[config.mk]
export PLATFORM = asap7
export DESIGN_NAME = fifo_wr_arbiter
export DESIGN_NICKNAME = d
export VERILOG_FILES = /design/src/rtl/fifo_arb_pkg.sv /design/src/rtl/fifo_wr_arbiter_rr_pick.sv /design/src/rtl/fifo_wr_arbiter.sv
export SDC_FILE = /design/constraint.sdc
export NUM_CORES = 1
export LEC_CHECK = 0
export BUFFER_PORTS_ARGS = -buffer_cell BUFx2_ASAP7_75t_R
export CORE_ASPECT_RATIO = 1.5
export CORE_MARGIN = 1.2
export CORE_UTILIZATION = 45
export CORNER = BC
export DETAILED_ROUTE_END_ITERATION = 7
export PLACE_DENSITY_LB_ADDON = 0.05
export REMOVE_ABC_BUFFERS = 1
export SETUP_SLACK_MARGIN = 50.0
export SYNTH_ARGS = -nofsm -noshare
export SYNTH_HDL_FRONTEND = slang
export SYNTH_HIERARCHICAL = 1
export SYNTH_MINIMUM_KEEP_SIZE = 0
export SYNTH_SLANG_ARGS = --single-unit
[constraint.sdc]
# times in ps, capacitances in fF
create_clock -name clk -period 390 [get_ports clk]
set_input_delay 117 -clock clk [delete_from_list [all_inputs] [get_ports clk]]
set_output_delay 117 -clock clk [all_outputs]
set_load 0.5 [all_outputs]
[src/rtl/fifo_arb_pkg.sv]
// Shared types and constants for the FIFO write-port arbiter.
package fifo_arb_pkg;

  localparam int unsigned NUM_REQ_DEF = 4;
  localparam int unsigned REQ_IDX_W   = $clog2(NUM_REQ_DEF);
  localparam int unsigned DROP_CNT_W  = 8;
  localparam int unsigned GRANT_CNT_W = 16;

  typedef logic [REQ_IDX_W-1:0] req_idx_t;

  // Saturating increment for the drop counter.
  function automatic logic [DROP_CNT_W-1:0] drop_cnt_inc(input logic [DROP_CNT_W-1:0] cnt);
    return (&cnt) ? cnt : cnt + DROP_CNT_W'(1);
  endfunction

endpackage

[src/rtl/fifo_wr_arbiter_rr_pick.sv]
// Combinational round-robin pick: first valid requester at or after ptr, wrapping.
module rr_pick #(
  parameter int unsigned NUM_REQ = 4,
  parameter int unsigned IDX_W   = 2
) (
  input  logic [NUM_REQ-1:0] valid,
  input  logic [IDX_W-1:0]   ptr,
  output logic [IDX_W-1:0]   sel,
  output logic               any
);

  always_comb begin
    int   idx;
    logic found;
    sel   = '0;
    any   = |valid;
    found = 1'b0;
    idx   = 0;
    for (int k = 0; k < int'(NUM_REQ); k++) begin
      idx = (int'(ptr) + k) % int'(NUM_REQ);
      if (!found && valid[IDX_W'(idx)]) begin
        sel   = IDX_W'(idx);
        found = 1'b1;
      end
    end
  end

endmodule

[src/rtl/fifo_wr_arbiter.sv]
// Round-robin arbiter sharing one FIFO write port; checks wr_ack for lost writes.
// Optional per-requester grant counters are built when FIFO_ARB_STATS_EN is defined.
module fifo_wr_arbiter
  import fifo_arb_pkg::*;
#(
  parameter int unsigned NUM_REQ    = NUM_REQ_DEF,
  parameter int unsigned FIFO_WIDTH = 16,
  parameter int unsigned FIFO_DEPTH = 8
) (
  input  logic                                 clk,
  input  logic                                 rst_n,
  input  logic                                 arb_en,
  input  logic [NUM_REQ-1:0]                   req_valid,
  input  logic [NUM_REQ-1:0][FIFO_WIDTH-1:0]   req_data,
  output logic [NUM_REQ-1:0]                   req_ready,
  output logic                                 fifo_wr_en,
  output logic [FIFO_WIDTH-1:0]                fifo_data_in,
  input  logic                                 fifo_full,
  input  logic                                 fifo_almostfull,
  input  logic                                 fifo_wr_ack,
`ifdef FIFO_ARB_STATS_EN
  output logic [NUM_REQ-1:0][GRANT_CNT_W-1:0]  grant_cnt,
`endif
  output logic                                 err_drop,
  output logic [DROP_CNT_W-1:0]                drop_cnt
);

  localparam int unsigned IDX_W = $clog2(NUM_REQ);

  if (NUM_REQ < 2 || NUM_REQ > 8 || FIFO_DEPTH < 2) begin : g_cfg_err
    $error("fifo_wr_arbiter: unsupported NUM_REQ/FIFO_DEPTH");
  end

  logic [IDX_W-1:0] rr_ptr;
  logic [IDX_W-1:0] sel;
  logic             any_valid;
  logic             issue_ok;
  logic             xfer;
  logic             ack_pending;

  rr_pick #(
    .NUM_REQ (NUM_REQ),
    .IDX_W   (IDX_W)
  ) u_rr_pick (
    .valid (req_valid),
    .ptr   (rr_ptr),
    .sel   (sel),
    .any   (any_valid)
  );

  // Almostfull with a write already registered means the FIFO fills on the next edge.
  assign issue_ok = arb_en & ~fifo_full & ~(fifo_almostfull & fifo_wr_en);
  assign xfer     = rst_n & issue_ok & any_valid;

  always_comb begin
    req_ready = '0;
    if (xfer) req_ready[sel] = 1'b1;
  end

  // Write port and round-robin pointer.
  always_ff @(posedge clk or negedge rst_n) begin
    if (!rst_n) begin
      fifo_wr_en   <= 1'b0;
      fifo_data_in <= '0;
      rr_ptr       <= '0;
    end else if (xfer) begin
      fifo_wr_en   <= 1'b1;
      fifo_data_in <= req_data[sel];
      rr_ptr       <= (sel == IDX_W'(NUM_REQ - 1)) ? '0 : sel + IDX_W'(1);
    end else begin
      fifo_wr_en   <= 1'b0;
    end
  end

  // Every issued write must be acknowledged the following cycle.
  always_ff @(posedge clk or negedge rst_n) begin
    if (!rst_n) begin
      ack_pending <= 1'b0;
      err_drop    <= 1'b0;
      drop_cnt    <= '0;
    end else begin
      ack_pending <= fifo_wr_en;
      if (ack_pending && !fifo_wr_ack) begin
        err_drop <= 1'b1;
        drop_cnt <= drop_cnt_inc(drop_cnt);
      end
    end
  end

`ifdef FIFO_ARB_STATS_EN
  for (genvar i = 0; i < int'(NUM_REQ); i++) begin : g_stats
    always_ff @(posedge clk or negedge rst_n) begin
      if (!rst_n) begin
        grant_cnt[i] <= '0;
      end else if (xfer && (sel == IDX_W'(i)) && !(&grant_cnt[i])) begin
        grant_cnt[i] <= grant_cnt[i] + GRANT_CNT_W'(1);
      end
    end
  end
`endif

endmodule
# Yosys cells after proc, flatten, opt, wreduce, memory -nomap -nowiden
# Cells that the tools add are included.
word_totals:
  reg_bits: 29
  in_bits: 74
  output_inout_bits: 30
  word_cells: 64
classes:
  addsub: 5
  magnitude_cmp: 6
  n_eq_ne: 1
  mux: 26
  bitwise_logic: 8
  n_reduce_logical: 12
ops:
  columns: ["cell", "n"]
  rows:
  - ["binary-select mux 16 bit (select 2 bit)", 1]
  - ["less-than comparator 2 x 4 -> 1 bit, second input constant", 4]
  - ["two-way mux 16 bit", 1]
  - ["two-way mux 1 bit", 13]
  - ["two-way mux 2 bit", 5]
  - ["adder 8 x 1 -> 8 bit, second input constant", 1]
  - ["binary-select mux 1 bit (select 2 bit)", 4]
  - ["AND reduction 8 bit", 1]
  - ["bitwise AND 1 bit", 5]
  - ["logical AND 1 bit", 5]
  - ["adder 2 x 1 -> 2 bit, second input constant", 2]
  - ["adder 2 bit, second input constant", 2]
  - ["logical NOT 1 bit", 4]
  - ["two-way mux 4 bit", 1]
  - ["OR reduction 4 bit", 1]
  - ["less-than comparator 2 x 3 -> 1 bit, second input constant", 1]
  - ["inverter 1 bit", 3]
  - ["demux 1 bit (select 2 bit)", 1]
  - ["equality test 2 bit, second input constant", 1]
  - [">= comparator 2 x 1 -> 1 bit, second input constant", 1]
  - ["AND reduction 2 bit", 1]

# Logic depth before layout (Yosys ltp)
# Gate-level depths: netlist of run 1.
logic_depth:
  ltp_word: 18
  ltp_mapped: 11
  mapped_depth_nobuf: 9

# Modules after synthesis
# The synthesis of run 1 kept the hierarchy.
by_module_without_submodules:
  columns: ["mod", "n_inst", "cells_per_inst", "area_each_um2", "seq_area_each_um2"]
  rows:
  - ["fifo_wr_arbiter", 1, 242, 29.218, 10.993]
  - ["rr_pick", 1, 15, 1.400, 0.000]

# Least setup slack after synthesis of run 1
# No wires, ideal clock.
synth_path:
  path_kind: "input-to-output"
  start: "in req_valid[1]"
  end: "out req_ready[0]"
  arrival_time_ps: 227.3
  t_required_ps: 273.0
  slack_ps: 45.7
  stages: 7
  path_buffers: 2
  path_cell_list: "OR3x1 -> OA211x2 -> AOI21x1 -> BUFx3 -> BUFx2 -> INVx1 -> AND3x1"
synth_via:
  elab_chain_len: 18
  elab_cells_between_ends: 33
  cone_classes: "2 x order compare; 22 x mux; 1 x bitwise; 8 x reduce/logical"
synth_rtl:
  columns: ["item", "line", "source"]
  rows:
  - ["start, declared", "fifo_wr_arbiter.sv:13", "input logic [NUM_REQ-1:0] req_valid,"]
  - ["binary-select mux 1 bit (select 2 bit)", "fifo_wr_arbiter_rr_pick.sv:21", "if (!found && valid[IDX_W'(idx)]) begin"]
  - ["two-way mux 1 bit (not written as such) (2 in a row)", "fifo_wr_arbiter_rr_pick.sv:21", null]
  - ["two-way mux 1 bit", "fifo_wr_arbiter_rr_pick.sv:21", null]
  - ["logical NOT 1 bit", "fifo_wr_arbiter_rr_pick.sv:21", null]
  - ["logical AND 1 bit", "fifo_wr_arbiter_rr_pick.sv:21", null]
  - ["two-way mux 1 bit", "fifo_wr_arbiter_rr_pick.sv:21", null]
  - ["logical NOT 1 bit", "fifo_wr_arbiter_rr_pick.sv:21", null]
  - ["logical AND 1 bit", "fifo_wr_arbiter_rr_pick.sv:21", null]
  - ["[2 not listed]", null, null]
  - ["logical AND 1 bit", "fifo_wr_arbiter_rr_pick.sv:21", null]
  - ["two-way mux 2 bit (*)", "fifo_wr_arbiter_rr_pick.sv:21", null]
  - ["named net sel[1]", "fifo_wr_arbiter.sv:35", "logic [IDX_W-1:0] sel;"]
  - ["less-than comparator 2 x 3 -> 1 bit (not written as such) or >= comparator 2 x 1 -> 1 bit (tied branches)", "fifo_wr_arbiter.sv:57", "if (xfer) req_ready[sel] = 1'b1;"]
  - ["logical AND 1 bit (not written as such)", "fifo_wr_arbiter.sv:57", null]
  - ["two-way mux 1 bit (not written as such)", "fifo_wr_arbiter.sv:57", null]
  - ["demux 1 bit (select 2 bit) (*)", "fifo_wr_arbiter.sv:57", null]
  - ["two-way mux 4 bit (*)", "fifo_wr_arbiter.sv:57", null]
  - ["end, declared", "fifo_wr_arbiter.sv:15", "output logic [NUM_REQ-1:0] req_ready,"]
# The timed path passes the listed nets; every way through them passes the cells marked *. The select of a mux whose other input is x is not followed.

# Worst setup path after layout of run 1
# Ends and elaborated chain as after synthesis.

==> flow_summary.yaml, run 1 <==
logic_synthesis:
  synth_comb_area_leader: "compound AO/OA/AOI/OAI gates"
  ys_seq_area_share_pct: 35.9
  synth-xor-area-share_pct: 2.10
  synth_compound_area_share_pct: 30.7
  synth_cells: 257
  ys_seq_elements: 29
  ys_types: 29
  synthAdderAreaFrac_pct: 0
  yosysWarnings: 33
  synth_top_area_cell: "DFFASRHQNx1"
  synth_top_area_share_pct: 35.9
  synthArstFlopShare_pct: 100
  syn_area_per_cell_um2: 0.119
  yosys-top-cells-area: "DFFASRHQNx1 (36%), OA211x2 (19%), NAND2x1 (9.7%), INVx1 (9.4%), AOI21x1 (6.9%)"
  ys.flop_type: "DFFASRHQNx1"
  yosys.area_share.simple_pct: 16.9
  synthesis.area_um2: 30.6
layout:
  stdcell_area_um2: 42.5
  fin_util_pct: 65.9
  layout.cells.non_filler: 466
  nets: 467
  syn_to_final_growth_pct: 38.9
  antenna-diode-count: 0
  fillers: 397
  drive_above_1_share_pct: 49.2
clock_tree:
  clkSinkCount: 29
  cts_tree: "built"
  cts_inserted_buffers: 5
  ctsHoldBuffers: 0
  clock_path_buffers: 2
  clkLatencyLatePin_ps: 37
  cts_max_level: 2
  root_buffer: "BUFx2"
  clkTransAtPathRegs_ps: 20
detailed_routing:
  avgRoutedWirePerCell_um: 1.57
  finalWirelength_um: 731
  m2_length_um: 225
  vias: 2710
  drc: 0
  m3_length_um: 350
  routed_via_density: 5.82
  m4_length_um: 84
  dr.pass1.iters: 3
  drt-initial-drc-count: 27
  postRouteAntennaNets: 0
global_routing:
  grt_pass1_wl_um: 1170
  grt_max_degree: 46
  grt_pass1_vias: 2655
  gr-total-overflow: 0
  track_usage_pct: 7.97
timing:
  fin_worst_skew_ps: 2.72
  worst_slew_pin_slew_ps: 98.6
  drv_slew: 0
  max_freq_mhz: 2890
  finalHoldViolations: 0
  period_share_pct: 88.7
  setup_viol: 0
  rsz0062_at_grt: "true"
  finalCriticalPeriod_ps: 346
  max_slew_margin_pct: 69.2
  hold_slack_ps: 35.7
setup_path:
  path_class: "input port to output pin"
  worstPathArrival_ps: 229
  cp-start-kind: "input port"
  worstPathRequired_ps: 273
  endpoint_kind: "output pin"
  critPathMaxFanout: 4
pwr:
  power_density_nw_per_um2: 12500
  p_total_uw: 530
  leakagePower_nw: 23.0
  ir_drop_v: 0.00239
floorplan:
  start_util_pct: 47.4
  io_pins: 104
  rows: 36
  fp.dieArea_um2: 114
  design.core.area_um2: 64.6
  die_h_um: 12.5
  fp.dieW_um: 9.13
status:
  status: "finished, final reports clean"
placed_design:
  io_buffers: 103
  routabilityCongestion: 0.559
  dpl.hpwl_um: 578
  placed_area_um2: 40.8
  dp.cells: 451
run:
  drv_cap: 0
worst_hold_path:
  holdCritPathClass: "flip-flop to flip-flop"
## cells by family after synthesis
kind of cell,count (synthesis)
AND/OR/NAND/NOR,56
AO/OA/AOI/OAI,82
other,1
flip-flops,29
buffers and inverters,85
XOR/XNOR,4
## final cells by class
| cell class | instances | area (µm²) | area share (%) |
|---|---|---|---|
| Multi-Input combinational cell | 142 | 15.2 | 35.8 |
| Clock inverter | 1 | 0.0729 | 0.171 |
| Tap cell | 72 | 2.10 | 4.94 |
| Tie cell | 29 | 1.27 | 2.98 |
| Sequential cell | 29 | 11.0 | 25.9 |
| Timing Repair Buffer | 118 | 9.19 | 21.6 |
| Inverter | 68 | 3.05 | 7.17 |
| Clock buffer | 7 | 0.612 | 1.44 |
## registers in the layout, summed over array words and instances (netlist names)
signal	flops
rr_ptr	2
ack_pending	1
fifo_data_in	16
drop_cnt	8
err_drop	1
fifo_wr_en	1
## cell usage after synthesis (2+ instances only)
master	instances
OA21x2	3
AND3x1	4
INVx1	66
AOI21x1	18
OA211x2	49
OAI21x1	5
OR4x1	3
OR3x1	3
AND2x2	2
AO21x1	5
NAND2x1	34
BUFx3	3
DFFASRHQNx1	29
NOR2x1	3
BUFx2	13
INVx2	2
XNOR2x2	3
## critical path: stages
cell	delay, ps
BUFx12f	10
OR3x1	18
OA211x2	26
AOI21x1	17
INVx1	11
AND3x1	15
BUFx3	13
## layout by cell type (no fill, tap or decap)
master	n
BUFx2	102
INVx1	64
OA211x2	49
NAND2x1	34
DFFASRHQNx1	29
TIEHIx1	29
BUFx3	19
AOI21x1	18
OAI21x1	5
AO21x1	5
AND3x1	4
INVx2	3
OR3x1	3
OR4x1	3
NOR2x1	3
OA21x2	3
XNOR2x2	3
AND2x2	2
INVx3	2
AND4x2	1
NAND2x2	1
OR4x2	1
OR5x1	1
AND2x4	1
OR3x4	1
AOI22x1	1
OR2x2	1
XOR2x2	1
BUFx8	1
BUFx4f	1
BUFx6f	1
BUFx12f	1
AO32x1	1
## worst paths after layout
kind                              start              end  slack, ps  cells after the start
max                        req_valid[1]     req_ready[0]         44                      7
min                          fifo_wr_en      ack_pending         36                      1
max reg2reg                   rr_ptr[0]  fifo_data_in[8]        104                     11
min reg2reg                  fifo_wr_en      ack_pending         36                      1
max in group asynchronous         rst_n         err_drop        271                      2
min in group asynchronous         rst_n  fifo_data_in[6]         98                      2
## per-stage QoR
stage          worst slack (ps)  TNS (ps)
2_1_floorplan             -74.0      -390
3_3_place_gp               25.0         0
3_5_place_dp               23.2         0
4_1_cts                    44.2         0
5_1_grt                    41.8         0
6_report                   44.0         0
## timing repair
| action | CTS | global route |
|---|---|---|
| endpoints found under the setup margin | 4 | 4 |
| pin swaps | 7 | 2 |
| setup buffers | 5 | 2 |
| gates resized for setup | 12 | 5 |
## per-layer routing
layer	up-vias	track usage [%]	share of wire [%]
M7	-	0	0
M6	0	0	0
M5	0	5.11	9.8
M4	57	3.87	11
M3	181	16.4	48
M2	1390	13.8	31
M1	1082	-	-
## report_power, final
part           total [mW]  switching, mW  internal (mW)
combinational       0.275          0.122          0.153
sequential          0.183         0.0289          0.154
clock              0.0722         0.0389         0.0332
Power figures use the tool's default switching activity.
==> run 2: changes to the inputs <==
==> constraint.sdc (replaced) <==
# times in ps, capacitances in fF
create_clock -name clk -period 370 [get_ports clk]
set_input_delay 111 -clock clk [delete_from_list [all_inputs] [get_ports clk]]
set_output_delay 111 -clock clk [all_outputs]
set_load 0.5 [all_outputs]
==> run 2 against run 1 <==
Via count is 0.96% lower. Hold slack worse by 1.5 ps. Clock skew is 0.51 ps lower. Combinational power is 5% higher. Die area stayed put. Clock power is 2% lower. Largest power group unchanged.
==> flow_summary.yaml, run 2 (synthesized netlist as in run 1, its figures left out) <==
status:
  status: "finished, final reports clean"
placed_design:
  io_buffers: 103
  pre_cts_ws_ps: 15.0
  dp.cells: 451
  routabilityCongestion: 0.557
  dpl.hpwl_um: 582
timing:
  period_share_pct: 91.7
  max_freq_mhz: 2950
  setup_viol: 0
  drv_slew: 0
  fin_worst_skew_ps: 2.21
  finalCriticalPeriod_ps: 339
  max_slew_margin_pct: 71.1
  fin_ws_ps: 30.7
  finalHoldViolations: 0
  hold_slack_ps: 34.3
  rsz0062_at_grt: "true"
  worst_slew_pin_slew_ps: 92.6
  setup_tns_ps: 0
run:
  drv_cap: 0
layout:
  nets: 466
  fin_util_pct: 65.4
  drive_above_1_share_pct: 48.7
  final_cell_mix: "BUFx2 (105), INVx1 (65), OA211x2 (49), NAND2x1 (34)"
  reg_top3: "fifo_data_in (16), drop_cnt (8), rr_ptr (2)"
  final_common_cell: "BUFx2"
  multi_input_area_um2: 15.2
  antenna-diode-count: 0
  layout.cells.non_filler: 464
  largest_reg_flops: 16
  syn_to_final_growth_pct: 38.0
  top_register: "fifo_data_in"
  seqCellArea_um2: 11.0
  fillers: 422
detailed_routing:
  dr.pass1.iters: 2
  finalWirelength_um: 740
  drc: 0
  vias: 2684
  avgRoutedWirePerCell_um: 1.59
  drt-initial-drc-count: 21
  postRouteAntennaNets: 0
  routed_via_density: 5.78
clock_tree:
  cts_max_level: 2
  ctsHoldBuffers: 0
  clkSinkCount: 29
  clkTransAtPathRegs_ps: 18
  clkLatencyLatePin_ps: 36
  root_buffer: "BUFx2"
  cts_inserted_buffers: 5
  clock_path_buffers: 2
  cts_tree: "built"
setup_path:
  path_class: "input port to output pin"
  critical-path-slowest-cell: "OA211x2"
  r2r_slack_ps: 90
  cp_num_buf_inv: 3
  critPathMaxFanout: 5
  cp-start-kind: "input port"
  cp_top_family: "compound AO/OA/AOI/OAI gates"
  worstPathRequired_ps: 259
  endpoint_kind: "output pin"
  worstPathArrival_ps: 228
  max_stage_delay_ps: 26
  path_cells: "BUFx12f > OR3x1 > OA211x2 > AOI21x1 > INVx1 > AND3x1 > BUFx3"
global_routing:
  grt_pass1_wl_um: 1170
  gr-total-overflow: 0
  grt_pass1_vias: 2678
  grt_max_degree: 54
  track_usage_pct: 7.99
floorplan:
  die_h_um: 12.5
  rows: 36
  fp.dieW_um: 9.13
  io_pins: 104
  fp.dieArea_um2: 114
  design.core.area_um2: 64.6
  start_util_pct: 47.4
pwr:
  ir_drop_v: 0.00308
  power_density_nw_per_um2: 13100
  leakagePower_nw: 22.7
worst_hold_path:
  holdCritPathClass: "flip-flop to flip-flop"
## run 2: changes by cell type in the layout (fill, tap and decap cells not counted), sizes merged
cell	change
BUF	-2
## run 2: worst paths after layout
path / start / endpoint / cells past startpoint
setup / recovery: req_valid[1] / req_ready[0] / 7
hold / removal: fifo_wr_en / ack_pending / 1
setup reg to reg: rr_ptr[0] / fifo_data_in[0] / 11
hold reg to reg: fifo_wr_en / ack_pending / 1
max in group asynchronous: rst_n / drop_cnt[4] / 2
min in group asynchronous: rst_n / drop_cnt[6] / 2
## run 2: final cells by class
cell class	instances	area share, %
Multi-Input combinational cell	142	36.1
Tap cell	72	4.97
Clock buffer	7	1.45
Tie cell	29	3.00
Timing Repair Buffer	116	21.2
Sequential cell	29	26.0
Timing Repair inverter	1	0.104
Inverter	68	7.21
## run 2: worst register-to-register path: cells and delay by family (launching register included)
family                 cells  stage delay (ps)
AO/OA/AOI/OAI              5              105
buffers and inverters      4               66
AND/OR/NAND/NOR            2               54
flip-flops                 1               41
## run 2: what timing repair did
item,CTS,global route
setup buffers,4,1
cloned,1,0
pin swaps,5,3
endpoints found under the setup margin,4,4
hold endpoints to repair,0,0
gates resized for setup,10,1
## run 2: metrics by stage
| step | total power [mW] | area [µm²] |
|---|---|---|
| after detailed placement | 0.477 | 40.9 |
| after floorplan | 0.399 | 30.5 |
| after global placement | 0.474 | 40.9 |
| after global routing | 0.577 | 42.2 |
| final | 0.554 | 42.2 |
| after CTS | 0.555 | 42.1 |
## run 2: where the power goes
part / internal [mW] / switching, mW
sequential: 0.163 / 0.0305
clock: 0.0336 / 0.0374
combinational: 0.160 / 0.129
## run 2: per-layer routing
layer	vias up	wire (µm)	global-route usage, %
M1	1079	-	-
M2	1402	235	13.9
M3	152	364	16.7
M4	51	77	4.19
M5	0	63	4.51
M6	0	0	0
M7	-	0	0
==> run 3: changes to the inputs <==
==> constraint.sdc (replaced) <==
# times in ps, capacitances in fF
create_clock -name clk -period 370 [get_ports clk]
set_input_delay 18.5 -clock clk [delete_from_list [all_inputs] [get_ports clk]]
set_output_delay 18.5 -clock clk [all_outputs]
set_load 0.5 [all_outputs]
==> run 3 against run 2 <==
Wire length shrank 3.5%. Total power grew 2.1%. Final cell count shrank 2.4%. Critical path type is now flip-flop to flip-flop. Largest power group unchanged.
==> flow_summary.yaml, run 3 (synthesized netlist as in run 1, its figures left out) <==
status:
  status: "finished, final reports clean"
detailed_routing:
  dr.pass1.iters: 6
  finalWirelength_um: 714
  routed_via_density: 5.84
  drt-initial-drc-count: 23
  drc: 0
  avgRoutedWirePerCell_um: 1.58
  vias: 2645
  postRouteAntennaNets: 0
setup_path:
  r2r_slack_ps: 71
  worstPathArrival_ps: 321
  r2r_start: "rr_ptr[1]"
  r2r.worst_path.cells: 8
  worstPathRequired_ps: 392
  critPathMaxFanout: 20
  r2r_end: "fifo_data_in[6]"
  path_class: "flip-flop to flip-flop"
  endpoint_kind: "flip-flop"
  cp-start-kind: "flip-flop"
timing:
  finalHoldViolations: 0
  fin_worst_skew_ps: 2.80
  period_share_pct: 80.8
  drv_slew: 0
  rsz0062_at_grt: "false"
  worst_slew_pin_slew_ps: 113
  setup_tns_ps: 0
  finalCriticalPeriod_ps: 299
  max_slew_margin_pct: 64.6
  setup_viol: 0
  max_freq_mhz: 3350
global_routing:
  grt_pass1_vias: 2696
  grt_pass1_wl_um: 1150
  track_usage_pct: 7.79
  gr-total-overflow: 0
  grt_max_degree: 69
clock_tree:
  cts_tree: "built"
  cts_inserted_buffers: 5
  cts_resized: 0
  clkLatencyLatePin_ps: 36
  root_buffer: "BUFx2"
  clkTransAtPathRegs_ps: 21
  clkSinkCount: 29
  cts_setup_buffers: 0
  cts_max_level: 2
  ctsHoldBuffers: 0
  clock_path_buffers: 2
floorplan:
  die_h_um: 12.5
  design.core.area_um2: 64.6
  rows: 36
  fp.dieW_um: 9.13
  start_util_pct: 47.4
  fp.dieArea_um2: 114
  io_pins: 104
layout:
  antenna-diode-count: 0
  final_common_cell: "BUFx2"
  drive_above_1_share_pct: 46.7
  largest_reg_flops: 16
  fillers: 412
  syn_to_final_growth_pct: 34.7
  top_register: "fifo_data_in"
  final_cell_mix: "BUFx2 (109), INVx1 (66), OA211x2 (49), NAND2x1 (34)"
  nets: 454
  reg_top3: "fifo_data_in (16), drop_cnt (8), rr_ptr (2)"
run:
  drv_cap: 0
worst_hold_path:
  holdCritPathClass: "input port to async pin"
pwr:
  swShare_pct: 34.6
  leakagePower_nw: 21.8
  switchingPower_uw: 196
  p_total_uw: 566
  p_clk_share_pct: 17.6
  power_frac_seq_pct: 34.2
  ir_drop_v: 0.00336
  p_comb_share_pct: 48.2
  power_density_nw_per_um2: 13700
  p_int_uw: 370
placed_design:
  routabilityCongestion: 0.546
  io_buffers: 103
  dpl.hpwl_um: 549
[run 3: how the worst max path moves through the flow]
stage	startpoint	endpoint	slack [ps]	depth (start not counted)
final	rr_ptr[1]	fifo_data_in[6]	71	8
after global routing	rr_ptr[1]	fifo_data_in[9]	56	8
after CTS	rr_ptr[1]	fifo_data_in[6]	69	8
after detailed placement	rr_ptr[1]	fifo_data_in[14]	73	8
after global placement	rr_ptr[1]	fifo_data_in[6]	77	8
after floorplan	rr_ptr[1]	rr_ptr[1]	26	6
[run 3: per-stage QoR]
step	hold slack [ps]	instance area, µm²	util, %	worst slack (ps)	cells
6_report	0.462	41.2	63.9	71.2	453
4_1_cts	1.91	41.2	63.9	68.9	453
5_1_grt	0.406	41.2	63.9	56.3	453
2_1_floorplan	1.60	30.5	-	26.5	268
3_3_place_gp	36.1	40.3	62.5	77.5	445
3_5_place_dp	35.5	40.3	62.5	73.2	445
[run 3: cell type report]
| class | count | area (µm²) | share of cell area (%) |
|---|---|---|---|
| Multi-Input combinational cell | 142 | 15.2 | 36.9 |
| Sequential cell | 29 | 11.0 | 26.7 |
| Timing Repair Buffer | 105 | 7.74 | 18.8 |
| Inverter | 68 | 3.00 | 7.28 |
| Tap cell | 72 | 2.10 | 5.09 |
| Tie cell | 29 | 1.27 | 3.08 |
| Clock buffer | 8 | 0.904 | 2.19 |
[run 3: layer usage]
metal	track usage, %	vias to the layer above	routed length [µm]	part of all wire [%]
M7	0	-	0	0
M6	0	0	0	0
M5	4.18	0	55	7.7
M4	3.87	53	79	11
M3	16.8	177	357	50
M2	13.3	1359	221	31
M1	-	1056	-	-
[run 3: critical path, cell delays in order (launching register included)]
cell and delay (ps):
DFFASRHQNx1 42, INVx1 24, OAI21x1 8, AO32x1 24
AOI21x1 42, INVx1 57, OA211x2 50, OA211x2 24
AOI21x1 10
[run 3: power by group through the flow]
stage                     combinational [mW]  clock [mW]  sequential, mW
after floorplan                        0.206           0           0.193
after global routing                   0.289       0.104           0.196
after detailed placement               0.274           0           0.197
after global placement                 0.272           0           0.197
final                                  0.273      0.0996           0.194
after CTS                              0.274       0.101           0.194
